## src/rtl/out_fm_ctrl_pkg.sv

```systemverilog
// out_fm_ctrl_pkg
// Definitions shared by the out-FM read-side and write-side controllers:
//   - fm_state_t   : controller state encoding. Both controllers use the same
//                    values so debug traces read the same way.
//   - fm_byte_addr : turns (base, channel, row, col) into a byte address for a
//                    row-major [channel][row][col] feature map of 32-bit words.
package out_fm_ctrl_pkg;

    localparam int FM_ADDR_W = 32;

    typedef enum logic [2:0] {
        IDLE   = 3'b000,
        CONFIG = 3'b001,
        WAIT   = 3'b010,
        TRANS  = 3'b011,
        DONE   = 3'b111
    } fm_state_t;

    // The word address wraps modulo 2^FM_ADDR_W. The shift by 2 turns the
    // word address into a byte address for 4-byte words.
    function automatic logic [FM_ADDR_W-1:0] fm_byte_addr(
        input logic [FM_ADDR_W-1:0] base,
        input logic [FM_ADDR_W-1:0] n,
        input logic [FM_ADDR_W-1:0] row,
        input logic [FM_ADDR_W-1:0] col,
        input logic [FM_ADDR_W-1:0] r_dim,
        input logic [FM_ADDR_W-1:0] c_dim
    );
        logic [FM_ADDR_W-1:0] word;
        word = base + n * r_dim * c_dim + row * c_dim + col;
        return word << 2;
    endfunction

endpackage

```

## src/rtl/nest2_counter.sv

```systemverilog
// nest2_counter
// Two nested up-counters. n0 is the inner counter and runs 0..N0_MAX-1. When
// n0 wraps, the outer counter n1 advances and runs 0..N1_MAX-1.
//   clk, rst (async, active-low)
//   en    : advance by one position
//   clr   : synchronous clear; takes priority over en
//   n1/n0 : outer/inner count
//   last  : high while at position (N1_MAX-1, N0_MAX-1)
module nest2_counter #(
    parameter int W      = 16,
    parameter int N1_MAX = 16,
    parameter int N0_MAX = 64
) (
    input  logic         clk,
    input  logic         rst,
    input  logic         en,
    input  logic         clr,
    output logic [W-1:0] n1,
    output logic [W-1:0] n0,
    output logic         last
);

    logic n0_wrap;
    logic n1_wrap;

    assign n0_wrap = (n0 == W'(N0_MAX - 1));
    assign n1_wrap = (n1 == W'(N1_MAX - 1));
    assign last    = n0_wrap & n1_wrap;

    always_ff @(posedge clk or negedge rst) begin
        if (!rst) begin
            n1 <= '0;
            n0 <= '0;
        end else if (clr) begin
            n1 <= '0;
            n0 <= '0;
        end else if (en) begin
            if (n0_wrap) begin
                n0 <= '0;
                n1 <= n1_wrap ? '0 : n1 + W'(1);
            end else begin
                n0 <= n0 + W'(1);
            end
        end
    end

endmodule

```

## src/rtl/wmst_out_fm_ctrl.sv

```systemverilog
// wmst_out_fm_ctrl
// Write-master controller that stores one output-feature-map tile from the
// output FIFO to external memory. For each channel tm (outer loop) and each
// row tr (inner loop) of the tile, it issues one burst of up to Tc words.
//   clk, rst           : clock, asynchronous active-low reset
//   store_start        : level request; sampled only in IDLE
//   store_done         : one-cycle pulse after the tile's last burst
//   param_waddr/iolen  : registered burst byte address / word length
//   store_trans_start  : one-cycle burst launch pulse
//   store_trans_done   : burst completion pulse from the write master
//   store_fifo_cnt     : words currently held in the output FIFO
//   tile_base_m/row/col: tile origin in the output feature map
// Optional build macro WMST_STALL_CNT_EN adds the output stall_cycles. It
// counts the cycles spent in WAIT while the FIFO does not hold a full row.
module wmst_out_fm_ctrl
    import out_fm_ctrl_pkg::*;
#(
    parameter int AW          = 12,
    parameter int CW          = 16,
    parameter int DW          = 32,
    parameter int M           = 32,
    parameter int R           = 64,
    parameter int C           = 32,
    parameter int Tm          = 16,
    parameter int Tr          = 64,
    parameter int Tc          = 16,
    parameter int OUT_FM_BASE = 0
) (
    input  logic          clk,
    input  logic          rst,
    input  logic          store_start,
    output logic          store_done,
    output logic [DW-1:0] param_waddr,
    output logic [AW-1:0] param_iolen,
    output logic          store_trans_start,
    input  logic          store_trans_done,
    input  logic [AW-1:0] store_fifo_cnt,
    input  logic [CW-1:0] tile_base_m,
    input  logic [CW-1:0] tile_base_row,
    input  logic [CW-1:0] tile_base_col
`ifdef WMST_STALL_CNT_EN
    ,
    output logic [31:0]   stall_cycles
`endif
);

    fm_state_t     state;
    logic [CW-1:0] tm;
    logic [CW-1:0] tr;
    logic          last_pos;
    logic          skip;
    logic          ready;
    logic          cnt_en;
    logic [CW-1:0] col_left;
    logic [CW-1:0] len_w;
    logic [AW-1:0] len;
    logic [DW-1:0] waddr_calc;

    // The last tile in a row may be narrower than Tc.
    assign col_left = CW'(C) - tile_base_col;
    assign len_w    = (col_left < CW'(Tc)) ? col_left : CW'(Tc);
    assign len      = AW'(len_w);
    assign ready    = (store_fifo_cnt >= len);

    // Positions that fall past the feature-map edge do not issue a burst.
    assign skip = ((32'(tile_base_row) + 32'(tr)) >= 32'(R)) ||
                  ((32'(tile_base_m)   + 32'(tm)) >= 32'(M));

    assign waddr_calc = DW'(fm_byte_addr(32'(OUT_FM_BASE),
                                         32'(tile_base_m) + 32'(tm),
                                         32'(tile_base_row) + 32'(tr),
                                         32'(tile_base_col),
                                         32'(R), 32'(C)));

    // The counter holds at the last position. The IDLE-side store_done pulse
    // then clears it for the next tile.
    assign cnt_en = ~last_pos & (((state == WAIT) & skip) | (state == DONE));

    nest2_counter #(
        .W      (CW),
        .N1_MAX (Tm),
        .N0_MAX (Tr)
    ) u_pos_cnt (
        .clk  (clk),
        .rst  (rst),
        .en   (cnt_en),
        .clr  (store_done),
        .n1   (tm),
        .n0   (tr),
        .last (last_pos)
    );

    always_ff @(posedge clk or negedge rst) begin
        if (!rst) begin
            state             <= IDLE;
            store_done        <= 1'b0;
            store_trans_start <= 1'b0;
            param_waddr       <= '0;
            param_iolen       <= '0;
        end else begin
            store_done        <= 1'b0;
            store_trans_start <= 1'b0;
            case (state)
                IDLE: begin
                    if (store_start)
                        state <= WAIT;
                end
                WAIT: begin
                    if (skip) begin
                        if (last_pos)
                            state <= DONE;
                    end else if (ready) begin
                        state <= CONFIG;
                    end
                end
                CONFIG: begin
                    param_waddr       <= waddr_calc;
                    param_iolen       <= len;
                    store_trans_start <= 1'b1;
                    state             <= TRANS;
                end
                TRANS: begin
                    if (store_trans_done)
                        state <= DONE;
                end
                DONE: begin
                    if (last_pos) begin
                        store_done <= 1'b1;
                        state      <= IDLE;
                    end else begin
                        state <= WAIT;
                    end
                end
                default: state <= IDLE;
            endcase
        end
    end

`ifdef WMST_STALL_CNT_EN
    function automatic logic [31:0] sat_inc32(input logic [31:0] v);
        return (v == '1) ? v : v + 32'd1;
    endfunction

    always_ff @(posedge clk or negedge rst) begin
        if (!rst)
            stall_cycles <= '0;
        else if ((state == IDLE) && store_start)
            stall_cycles <= '0;
        else if ((state == WAIT) && !skip && !ready)
            stall_cycles <= sat_inc32(stall_cycles);
    end
`endif

endmodule

```

## config.mk

```make
export PLATFORM = asap7
export DESIGN_NAME = wmst_out_fm_ctrl
export DESIGN_NICKNAME = d
export VERILOG_FILES = /design/src/rtl/out_fm_ctrl_pkg.sv /design/src/rtl/nest2_counter.sv /design/src/rtl/wmst_out_fm_ctrl.sv
export SDC_FILE = /design/constraint.sdc
export NUM_CORES = 1
export LEC_CHECK = 0
export BUFFER_PORTS_ARGS = -buffer_cell BUFx4_ASAP7_75t_R
export CORE_ASPECT_RATIO = 2
export CORE_MARGIN = 1
export CORE_UTILIZATION = 34
export CORNER = BC
export CTS_CLUSTER_SIZE = 40
export DETAILED_ROUTE_END_ITERATION = 16
export PLACE_DENSITY = 0.64
export REMOVE_ABC_BUFFERS = 1
export SETUP_SLACK_MARGIN = 10.0
export SYNTH_ARGS = -nofsm -noshare
export SYNTH_HDL_FRONTEND = slang
export SYNTH_SLANG_ARGS = --single-unit
```

## constraint.sdc

```tcl
# times in ps, capacitances in fF
create_clock -name clk -period 657 [get_ports clk]
set_clock_uncertainty 10 [all_clocks]
set_input_delay 98.55 -clock clk [delete_from_list [all_inputs] [get_ports clk]]
set_output_delay 98.55 -clock clk [all_outputs]
set_load 1 [all_outputs]
```

# ---- After elaboration in Yosys (flattened, before gate mapping)
# Index checks and enable logic that the tools add are counted.
dict set report word_totals {
  ff_bits 79
  in_bits 64
  output_inout_bits 46
  elab_cells 57
}
dict set report op_classes {
  n_addsub 7
  n_lt_le_gt_ge 4
  eq_ne 10
  muxes 18
  n_bitwise 5
  reduce_logical 6
}
# operator count
set op_table {}
lappend op_table {{2-to-1 mux 16 bit} 7}
lappend op_table {{adder 16 x 16 -> 17 bit} 2}
lappend op_table {{adder 16 x 1 -> 16 bit, second input constant} 2}
lappend op_table {{>= comparator 32 x 6 -> 1 bit, second input constant} 1}
lappend op_table {{>= comparator 32 x 7 -> 1 bit, second input constant} 1}
lappend op_table {{adder 29 x 16 -> 30 bit} 1}
lappend op_table {{adder 28 x 22 -> 29 bit} 1}
lappend op_table {{== test 16 x 4 -> 1 bit, second input constant} 1}
lappend op_table {{== test 16 x 6 -> 1 bit, second input constant} 1}
lappend op_table {{< comparator 16 x 5 -> 1 bit, second input constant} 1}
lappend op_table {{subtractor 6 x 16 -> 16 bit, first input constant} 1}
lappend op_table {{2-to-1 mux 3 bit} 5}
lappend op_table {{one-hot mux 3 bit (5 select lines)} 1}
lappend op_table {{>= comparator 12 bit} 1}
lappend op_table {{2-to-1 mux 12 bit} 1}
lappend op_table {{== test 3 x 2 -> 1 bit, second input constant} 2}
lappend op_table {{inequality test 3 bit, second input constant} 2}
lappend op_table {{inequality test 2 bit, second input constant} 2}
lappend op_table {{AND reduction 4 bit} 1}
lappend op_table {{nonzero test 2 bit} 2}
lappend op_table {{AND 1 bit} 3}
lappend op_table {{== test 3 x 1 -> 1 bit, second input constant} 1}
lappend op_table {{== test 3 bit, second input constant} 1}
lappend op_table {{zero test 3 bit} 1}
lappend op_table {{6 further kinds} 8}

# ---- Logic depth before layout (Yosys ltp)
# Gate-level depths: netlist (run 1).
dict set report depth {
  word_depth 8
  depth_mapped 19
  mapped_depth_nobuf 19
}

# ---- By module
# Synthesis (run 1) repeated with hierarchy kept, for this count alone.
dict set report hier_totals {
  cells_unflattened 872
  hier_area_um2 113.039
}
# module n_inst cells_per_inst area_per_inst_um2 seq_area_each_um2
set modules_own_cells {}
lappend modules_own_cells {wmst_out_fm_ctrl 1 679 86.153 14.784}
lappend modules_own_cells {nest2_counter 1 193 26.886 12.131}

# ---- Worst setup path before layout (run 1)
# Ideal clock, no wire load.
dict set report synth_path {
  path_type {input to register}
  start {input port tile_base_row[0]}
  end {register param_waddr[25]}
  setup_ps 14.7
  arrival_time_ps 495.8
  t_required_ps 632.3
  setup_slack_ps 136.5
  path_stages 16
  path_buffers 1
  cell_sequence {AND2x2 > FAx1 > MAJx2 > AOI211x1 > OA211x2 > OR3x1 > AND2x2 > FAx1 > XNOR2x2 > AND5x1 > OA211x2 > OR3x1 > AO221x1 > BUFx2 > XNOR2x2 > OA21x2}
}
dict set report synth_via {
  elab_chain_cells 3
}
# element line
set synth_lines {}
lappend synth_lines {{start: declaration} wmst_out_fm_ctrl.sv:39} ;# input logic [CW-1:0] tile_base_row,
lappend synth_lines {{adder 16 x 16 -> 17 bit} wmst_out_fm_ctrl.sv:71} ;# 32'(tile_base_row) + 32'(tr),
lappend synth_lines {{adder 28 x 22 -> 29 bit} out_fm_ctrl_pkg.sv:30} ;# word = base + n * r_dim * c_dim + row * c_dim + col;
lappend synth_lines {{adder 29 x 16 -> 30 bit} out_fm_ctrl_pkg.sv:30}
lappend synth_lines {{end signal: assignment} wmst_out_fm_ctrl.sv:117} ;# param_waddr <= waddr_calc;
lappend synth_lines {{end: declaration} wmst_out_fm_ctrl.sv:33} ;# output logic [DW-1:0] param_waddr,
# Every way passes these cells.
# A chain may end at the register's enable or synchronous reset.

# ---- Worst setup path after layout (run 1)
dict set report layout_path {
  start {register u_pos_cnt.n0[0]}
  end {register param_waddr[27]}
}
dict set report layout_via {
  elab_chain_cells 3
}
# element line
set layout_lines {}
lappend layout_lines {{start: declaration} nest2_counter.sv:19} ;# output logic [W-1:0] n0,
lappend layout_lines {{start signal: assignment} nest2_counter.sv:42} ;# n0 <= n0 + W'(1);
lappend layout_lines {{adder 16 x 16 -> 17 bit} wmst_out_fm_ctrl.sv:71}
lappend layout_lines {{adder 28 x 22 -> 29 bit} out_fm_ctrl_pkg.sv:30}
lappend layout_lines {{adder 29 x 16 -> 30 bit} out_fm_ctrl_pkg.sv:30}
# Every way passes these cells.

==> flow_summary.toml, run 1 <==
[status]
status = "complete, no violations"

[placement]
placed_cells = 1192
dpl.hpwl_um = 2040
place_ws_ps = 91.4
io_buffer_count = 99
place_congestion = 0.577
place_area_um2 = 126

[pwr]
clkPwrFrac = 0.114
power_switching_share = 0.392
vdd_drop_max_mv = 2.56
p_comb_frac = 0.688
netSwitchingPower_mw = 0.476
intPower_mw = 0.739
power.static_leakage_nw = 78.6
power_density_nw_per_um2 = 9500
seqPwrFrac = 0.198

[global_route]
grtUsageTotal = 0.0737
grt-ovfl-total = 0
first_global_vias = 7597
grt_max_degree = 72
grt_use_m2 = 0.129
grt.busiest_layer = "M3"
grt_pass1_wl_um = 3750
grt_util_m3 = 0.175
gr-usage-m4 = 0.0243

[synth]
async_reset_ff_frac = 1.00
synth_area_leaders = "DFFASRHQNx1 (25%), XNOR2x2 (10%), AND2x2 (5.8%)"
ys.flop_type = "DFFASRHQNx1"
seq_area_frac_synth = 0.246
synth_top_area_cell = "DFFASRHQNx1"
syn_inst = 860
avgSynthCellArea_um2 = 0.127
yosys_warnings = 1
netlist.area_leader.share = 0.246
synth_seq_cells = 71
synthTopCellsByCount = "INVx1 (117), AND2x2 (72), DFFASRHQNx1 (71)"
synth_area_um2 = 109
ys_types = 49
synthMostInstantiatedCell = "INVx1"

[setup_path]
cp-end-kind = "flip-flop"
worstPathArrival_ps = 545
startpoint = "u_pos_cnt.n0[0]$_DFFE_PN0P_"
reg2reg_depth = 16
rr_endpoint = "param_waddr[27]$_DFFE_PN0P_"
rrSetupSlack_ps = 130
crit_path_cell_trace = "INVx1 > AND2x2 > FAx1 > MAJx2 > AOI211x1 > OA211x2 > OR3x1 > AND2x2 > FAx1 > XNOR2x2 > AND5x1 > OA211x2 > OR3x1 > AO221x1 > AND3x1 > OA31x2"
crit_required_ps = 675
crit_path_start_kind = "flip-flop"
cpPeakStageDelay_ps = 69
crit_end = "param_waddr[27]$_DFFE_PN0P_"
r2r-start = "u_pos_cnt.n0[0]$_DFFE_PN0P_"
cp_max_fo = 8
critPathKind = "reg2reg"
cpMaxStageDelayCell = "FAx1"

[layout]
drive_gt1_frac = 0.409
num_antenna_cells = 0
fin_cells = 1207
area_growth_pct = 16.9
fillers = 1670
seq_area_um2 = 26.9
fin_area_um2 = 128
final_nets = 1092
multi_input_area_um2 = 74.2

[sta]
setup_viol = 0
relSlewSlack = 0.383
fin_ws_ps = 130
fin_hold_ws_ps = 28.3
fmax_mhz = 1900
fin_crit_ps = 527
fin_setup_tns_ps = 0
hold_viol_final = 0
slew_violations = 0
fin_crit_sh = 0.803
grt_setup_unrepaired = "false"
tightest_slew_ps = 197

[worst_hold_path]
min_from = "param_iolen[2]$_DFFE_PN0P_"
hp-class = "reg2reg"

[floorplanning]
die_x_um = 14.7
design.core.area_um2 = 317
fp-row-count = 93
die_h_um = 27.4
ios = 110
initial_core_util = 0.345
fp.dieArea_um2 = 402

[clock_tree]
cts_max_level = 3
path_clk_slew_ps = 14
cts_tree = "done"
postCtsSetupRepairBufs = 0
cts_sinks = 71
cts_resized = 0
clk_path_buf_depth = 2
clk_latency_ps = 43
cts_root_buffer = "BUFx8"
cts_made_buffers = 9
cts_hold_buf = 0

[routing]
first_iter_violations = 136
drt-wirelength-per-cell_um = 2.01
dr.pass1.iters = 4
wirelength_um = 2420
routed-via-count = 8018
drc = 0
ant_nets = 0
avgViaCountPerCell = 6.64

[job]
maxCapViolCount = 0
## critical path: cells and delay by family (launching register included)
kind                     cells  cell delay, ps
AO/OA/AOI/OAI                5             142
AND/OR/NAND/NOR              6             136
XOR/XNOR                     1              31
adder cells (fa/ha/maj)      3             117
buffers and inverters        1              18
flip-flops                   1              54
## area by class of cell
cell class              instances  area share
clock buffers                  10      0.0137
clock inverters                 5     0.00319
inverters                     122      0.0424
multi-input cells             631       0.580
flip-flops and latches         71       0.210
well taps                     186      0.0424
tie cells                      81      0.0277
repair buffers                101      0.0803
## through the flow
step,utilization,power (mW)
CTS,0.403,1.23
global route,0.403,1.26
global placement,0.397,1.08
finish,0.403,1.22
floorplan,-,0.941
detailed placement,0.397,1.08
## state kept, by name, indices dropped and copies added (netlist names)
signal,cells
param_iolen,5
param_waddr,29
state,3
store_done,1
store_trans_start,1
u_pos_cnt.n0,16
u_pos_cnt.n1,16
## routing by layer
layer | up-vias | wire length (um)
M7 | - | 0
M6 | 0 | 0
M5 | 0 | 84
M4 | 61 | 168
M3 | 286 | 1400
M2 | 4500 | 765
M1 | 3171 | -
## layout by cell type (no fill, tap or decap), types with 12 or more instances in the layout
master       netlist  final
AND3x1            35     35
AOI21x1           14     14
BUFx4              0     99
NAND2x1           41     41
AO22x1            14     14
OA21x2            33     33
AND4x1            14     14
NOR2x1            15     15
OR4x1             22     22
OR3x1             32     32
XNOR2x2           68     68
AND2x2            72     72
OR2x2             25     25
MAJx2             17     17
XOR2x2            29     29
AO32x1            12     12
TIEHIx1            1     71
OAI21x1           35     35
INVx1            117    117
AO21x1            43     43
OA211x2           22     22
DFFASRHQNx1       71     71
## worst min path at each step
stage,cells after the start,end,slack (ps)
2_1_floorplan,1,param_iolen[2]$_DFFE_PN0P_,27
3_3_place_gp,1,param_iolen[2]$_DFFE_PN0P_,28
3_5_place_dp,1,param_iolen[2]$_DFFE_PN0P_,28
4_1_cts,1,param_iolen[2]$_DFFE_PN0P_,28
5_1_grt,1,param_iolen[3]$_DFFE_PN0P_,30
6_report,1,param_iolen[2]$_DFFE_PN0P_,28
## power groups by stage
| stage | Sequential [mW] | Combinational (mW) | Clock [mW] |
|---|---|---|---|
| floorplan | 0.239 | 0.703 | 0 |
| global placement | 0.243 | 0.836 | 0 |
| detailed placement | 0.244 | 0.841 | 0 |
| CTS | 0.241 | 0.842 | 0.142 |
| global route | 0.244 | 0.874 | 0.147 |
| finish | 0.241 | 0.836 | 0.139 |
## cells by family after synthesis
family / after synthesis / share of synthesized area
AO/OA/AOI/OAI: 216 / 0.239
XOR/XNOR: 102 / 0.150
adder cells (fa/ha/maj): 28 / 0.0409
buffers and inverters: 156 / 0.0750
flip-flops: 71 / 0.246
other: 2 / 0.000799
AND/OR/NAND/NOR: 285 / 0.248
Note: power is estimated with default switching activity, not from simulation.
==> run 2: changes to the inputs <==
clock period = 540 ps   (was 657 ps; I/O delays follow)
==> run 2 against run 1 <==
Against the previous run: cell area grew 0.87%; combinational power grew 23%; hold slack lost 0.19 ps; register-to-register slack lost 93 ps; cell count grew 0.66%; sequential cell count is the same; largest power group unchanged; non-clock buffer count grew 7; routed wire length grew 1.1%.
==> flow_summary.toml, run 2 (same netlist as run 1, synthesis figures left out) <==
[floorplanning]
die_x_um = 14.7
fp-row-count = 93
initial_core_util = 0.345
fp.dieArea_um2 = 402
ios = 110
die_h_um = 27.4
design.core.area_um2 = 317

[placement]
place_congestion = 0.561
place_ws_ps = 14.4
io_buffer_count = 99
dpl.hpwl_um = 2070

[sta]
grt_setup_unrepaired = "false"
setup_viol = 0
fin_crit_ps = 504
relSlewSlack = 0.518
fin_ws_ps = 36.5
fmax_mhz = 1990
tightest_slew_ps = 154
fin_crit_sh = 0.932
slew_violations = 0
fin_setup_tns_ps = 0
hold_viol_final = 0

[pwr]
netSwitchingPower_mw = 0.583
total_power_mw = 1.52
seqPwrFrac = 0.190
vdd_drop_max_mv = 3.01
intPower_mw = 0.941
p_comb_frac = 0.679
power.static_leakage_nw = 79.6
power_switching_share = 0.382
power_density_nw_per_um2 = 11800
clkPwrFrac = 0.131

[setup_path]
r2r-start = "u_pos_cnt.n0[0]$_DFFE_PN0P_"
rrSetupSlack_ps = 36
critPathKind = "reg2reg"
crit_required_ps = 557
worstPathArrival_ps = 521
crit_path_start_kind = "flip-flop"
cp_max_fo = 8
rr_endpoint = "param_waddr[27]$_DFFE_PN0P_"
cp-end-kind = "flip-flop"
reg2reg_depth = 17

[clock_tree]
cts_tree = "done"
clk_latency_ps = 43
postCtsSetupRepairBufs = 0
cts_sinks = 71
cts_made_buffers = 9
clk_path_buf_depth = 2
cts_max_level = 3
cts_root_buffer = "BUFx8"
path_clk_slew_ps = 14
cts_hold_buf = 0
cts_resized = 0

[worst_hold_path]
hold-path-cell-count = 1
hp-class = "reg2reg"
holdPathEnd = "param_iolen[2]$_DFFE_PN0P_"
min_from = "param_iolen[2]$_DFFE_PN0P_"

[layout]
area_growth_pct = 17.9
fillers = 1664
reg_top3 = "param_waddr x29, u_pos_cnt.n0 x16, u_pos_cnt.n1 x16"
final_cell_mix = "INVx1 (117), BUFx4 (99), AND2x2 (72)"
seq_area_um2 = 26.9
drive_gt1_frac = 0.414
largest_reg_flops = 29
top_register = "param_waddr"
num_antenna_cells = 0
final_nets = 1099
multi_input_area_um2 = 74.2
final_common_cell = "INVx1"

[global_route]
gr-usage-m4 = 0.0209
grt-ovfl-total = 0
grt_util_m3 = 0.180
grt_max_degree = 72
grtUsageTotal = 0.0750
grt_use_m2 = 0.130
grt_pass1_wl_um = 3830
grt.busiest_layer = "M3"
first_global_vias = 7771

[routing]
routed-via-count = 8026
avgViaCountPerCell = 6.61
wirelength_um = 2450
drt-wirelength-per-cell_um = 2.01
ant_nets = 0
dr.pass1.iters = 4
drc = 0
first_iter_violations = 150

[job]
maxCapViolCount = 0

[status]
status = "complete, no violations"
[run 2: power by group through the flow]
stage / clock network (mW) / logic, mW / registers, mW
after global placement: 0 / 1.04 / 0.293
after CTS: 0.203 / 1.04 / 0.290
after detailed placement: 0 / 1.04 / 0.294
after global routing: 0.209 / 1.08 / 0.293
after floorplan: 0 / 0.855 / 0.290
final: 0.200 / 1.03 / 0.289
[run 2: area by class of cell]
| class | instances | share of cell area |
|---|---|---|
| clock buffers | 13 | 0.0185 |
| clock inverters | 3 | 0.00203 |
| inverters | 122 | 0.0420 |
| multi-input cells | 631 | 0.575 |
| flip-flops and latches | 71 | 0.209 |
| well taps | 186 | 0.0420 |
| tie cells | 81 | 0.0274 |
| repair buffers | 108 | 0.0844 |
[run 2: critical path, cell delays in order (launching register included)]
cell and delay [ps]:
DFFASRHQNx1 54, INVx1 17, AND2x2 21, FAx1 23
MAJx2 26, AOI211x1 25, OA211x2 34, OR3x1 25
AND2x2 19, FAx1 22, XNOR2x2 32, NAND3x1 18
AND5x1 32, OA211x2 21, OR3x1 20, AO221x1 41
AND3x1 24, OA31x2 20
[run 2: layer usage]
metal | up-vias | routed length [um]
M7 | - | 0
M6 | 0 | 0
M5 | 0 | 103
M4 | 72 | 172
M3 | 317 | 1420
M2 | 4452 | 756
M1 | 3185 | -
[run 2: stage by stage]
| step | instance area, um2 | utilization | hold WS (ps) | std cells |
|---|---|---|---|---|
| after floorplan | 110 | - | 26.9 | 905 |
| after global placement | 126 | 0.398 | 28.0 | 1199 |
| after detailed placement | 126 | 0.398 | 28.2 | 1199 |
| after CTS | 129 | 0.407 | 28.4 | 1215 |
| after global routing | 129 | 0.407 | 29.9 | 1215 |
| final | 129 | 0.407 | 28.1 | 1215 |
[run 2: worst max-delay path by stage]
stage,slack [ps],cells past startpoint,start,end
2_1_floorplan,39,15,tile_base_row[0],param_waddr[27]$_DFFE_PN0P_
3_3_place_gp,18,17,tile_base_m[0],u_pos_cnt.n1[1]$_DFFE_PN0P_
3_5_place_dp,14,16,tile_base_row[4],param_waddr[27]$_DFFE_PN0P_
4_1_cts,37,17,u_pos_cnt.n0[0]$_DFFE_PN0P_,param_waddr[27]$_DFFE_PN0P_
5_1_grt,20,17,u_pos_cnt.n0[0]$_DFFE_PN0P_,param_waddr[27]$_DFFE_PN0P_
6_report,36,17,u_pos_cnt.n0[0]$_DFFE_PN0P_,param_waddr[27]$_DFFE_PN0P_
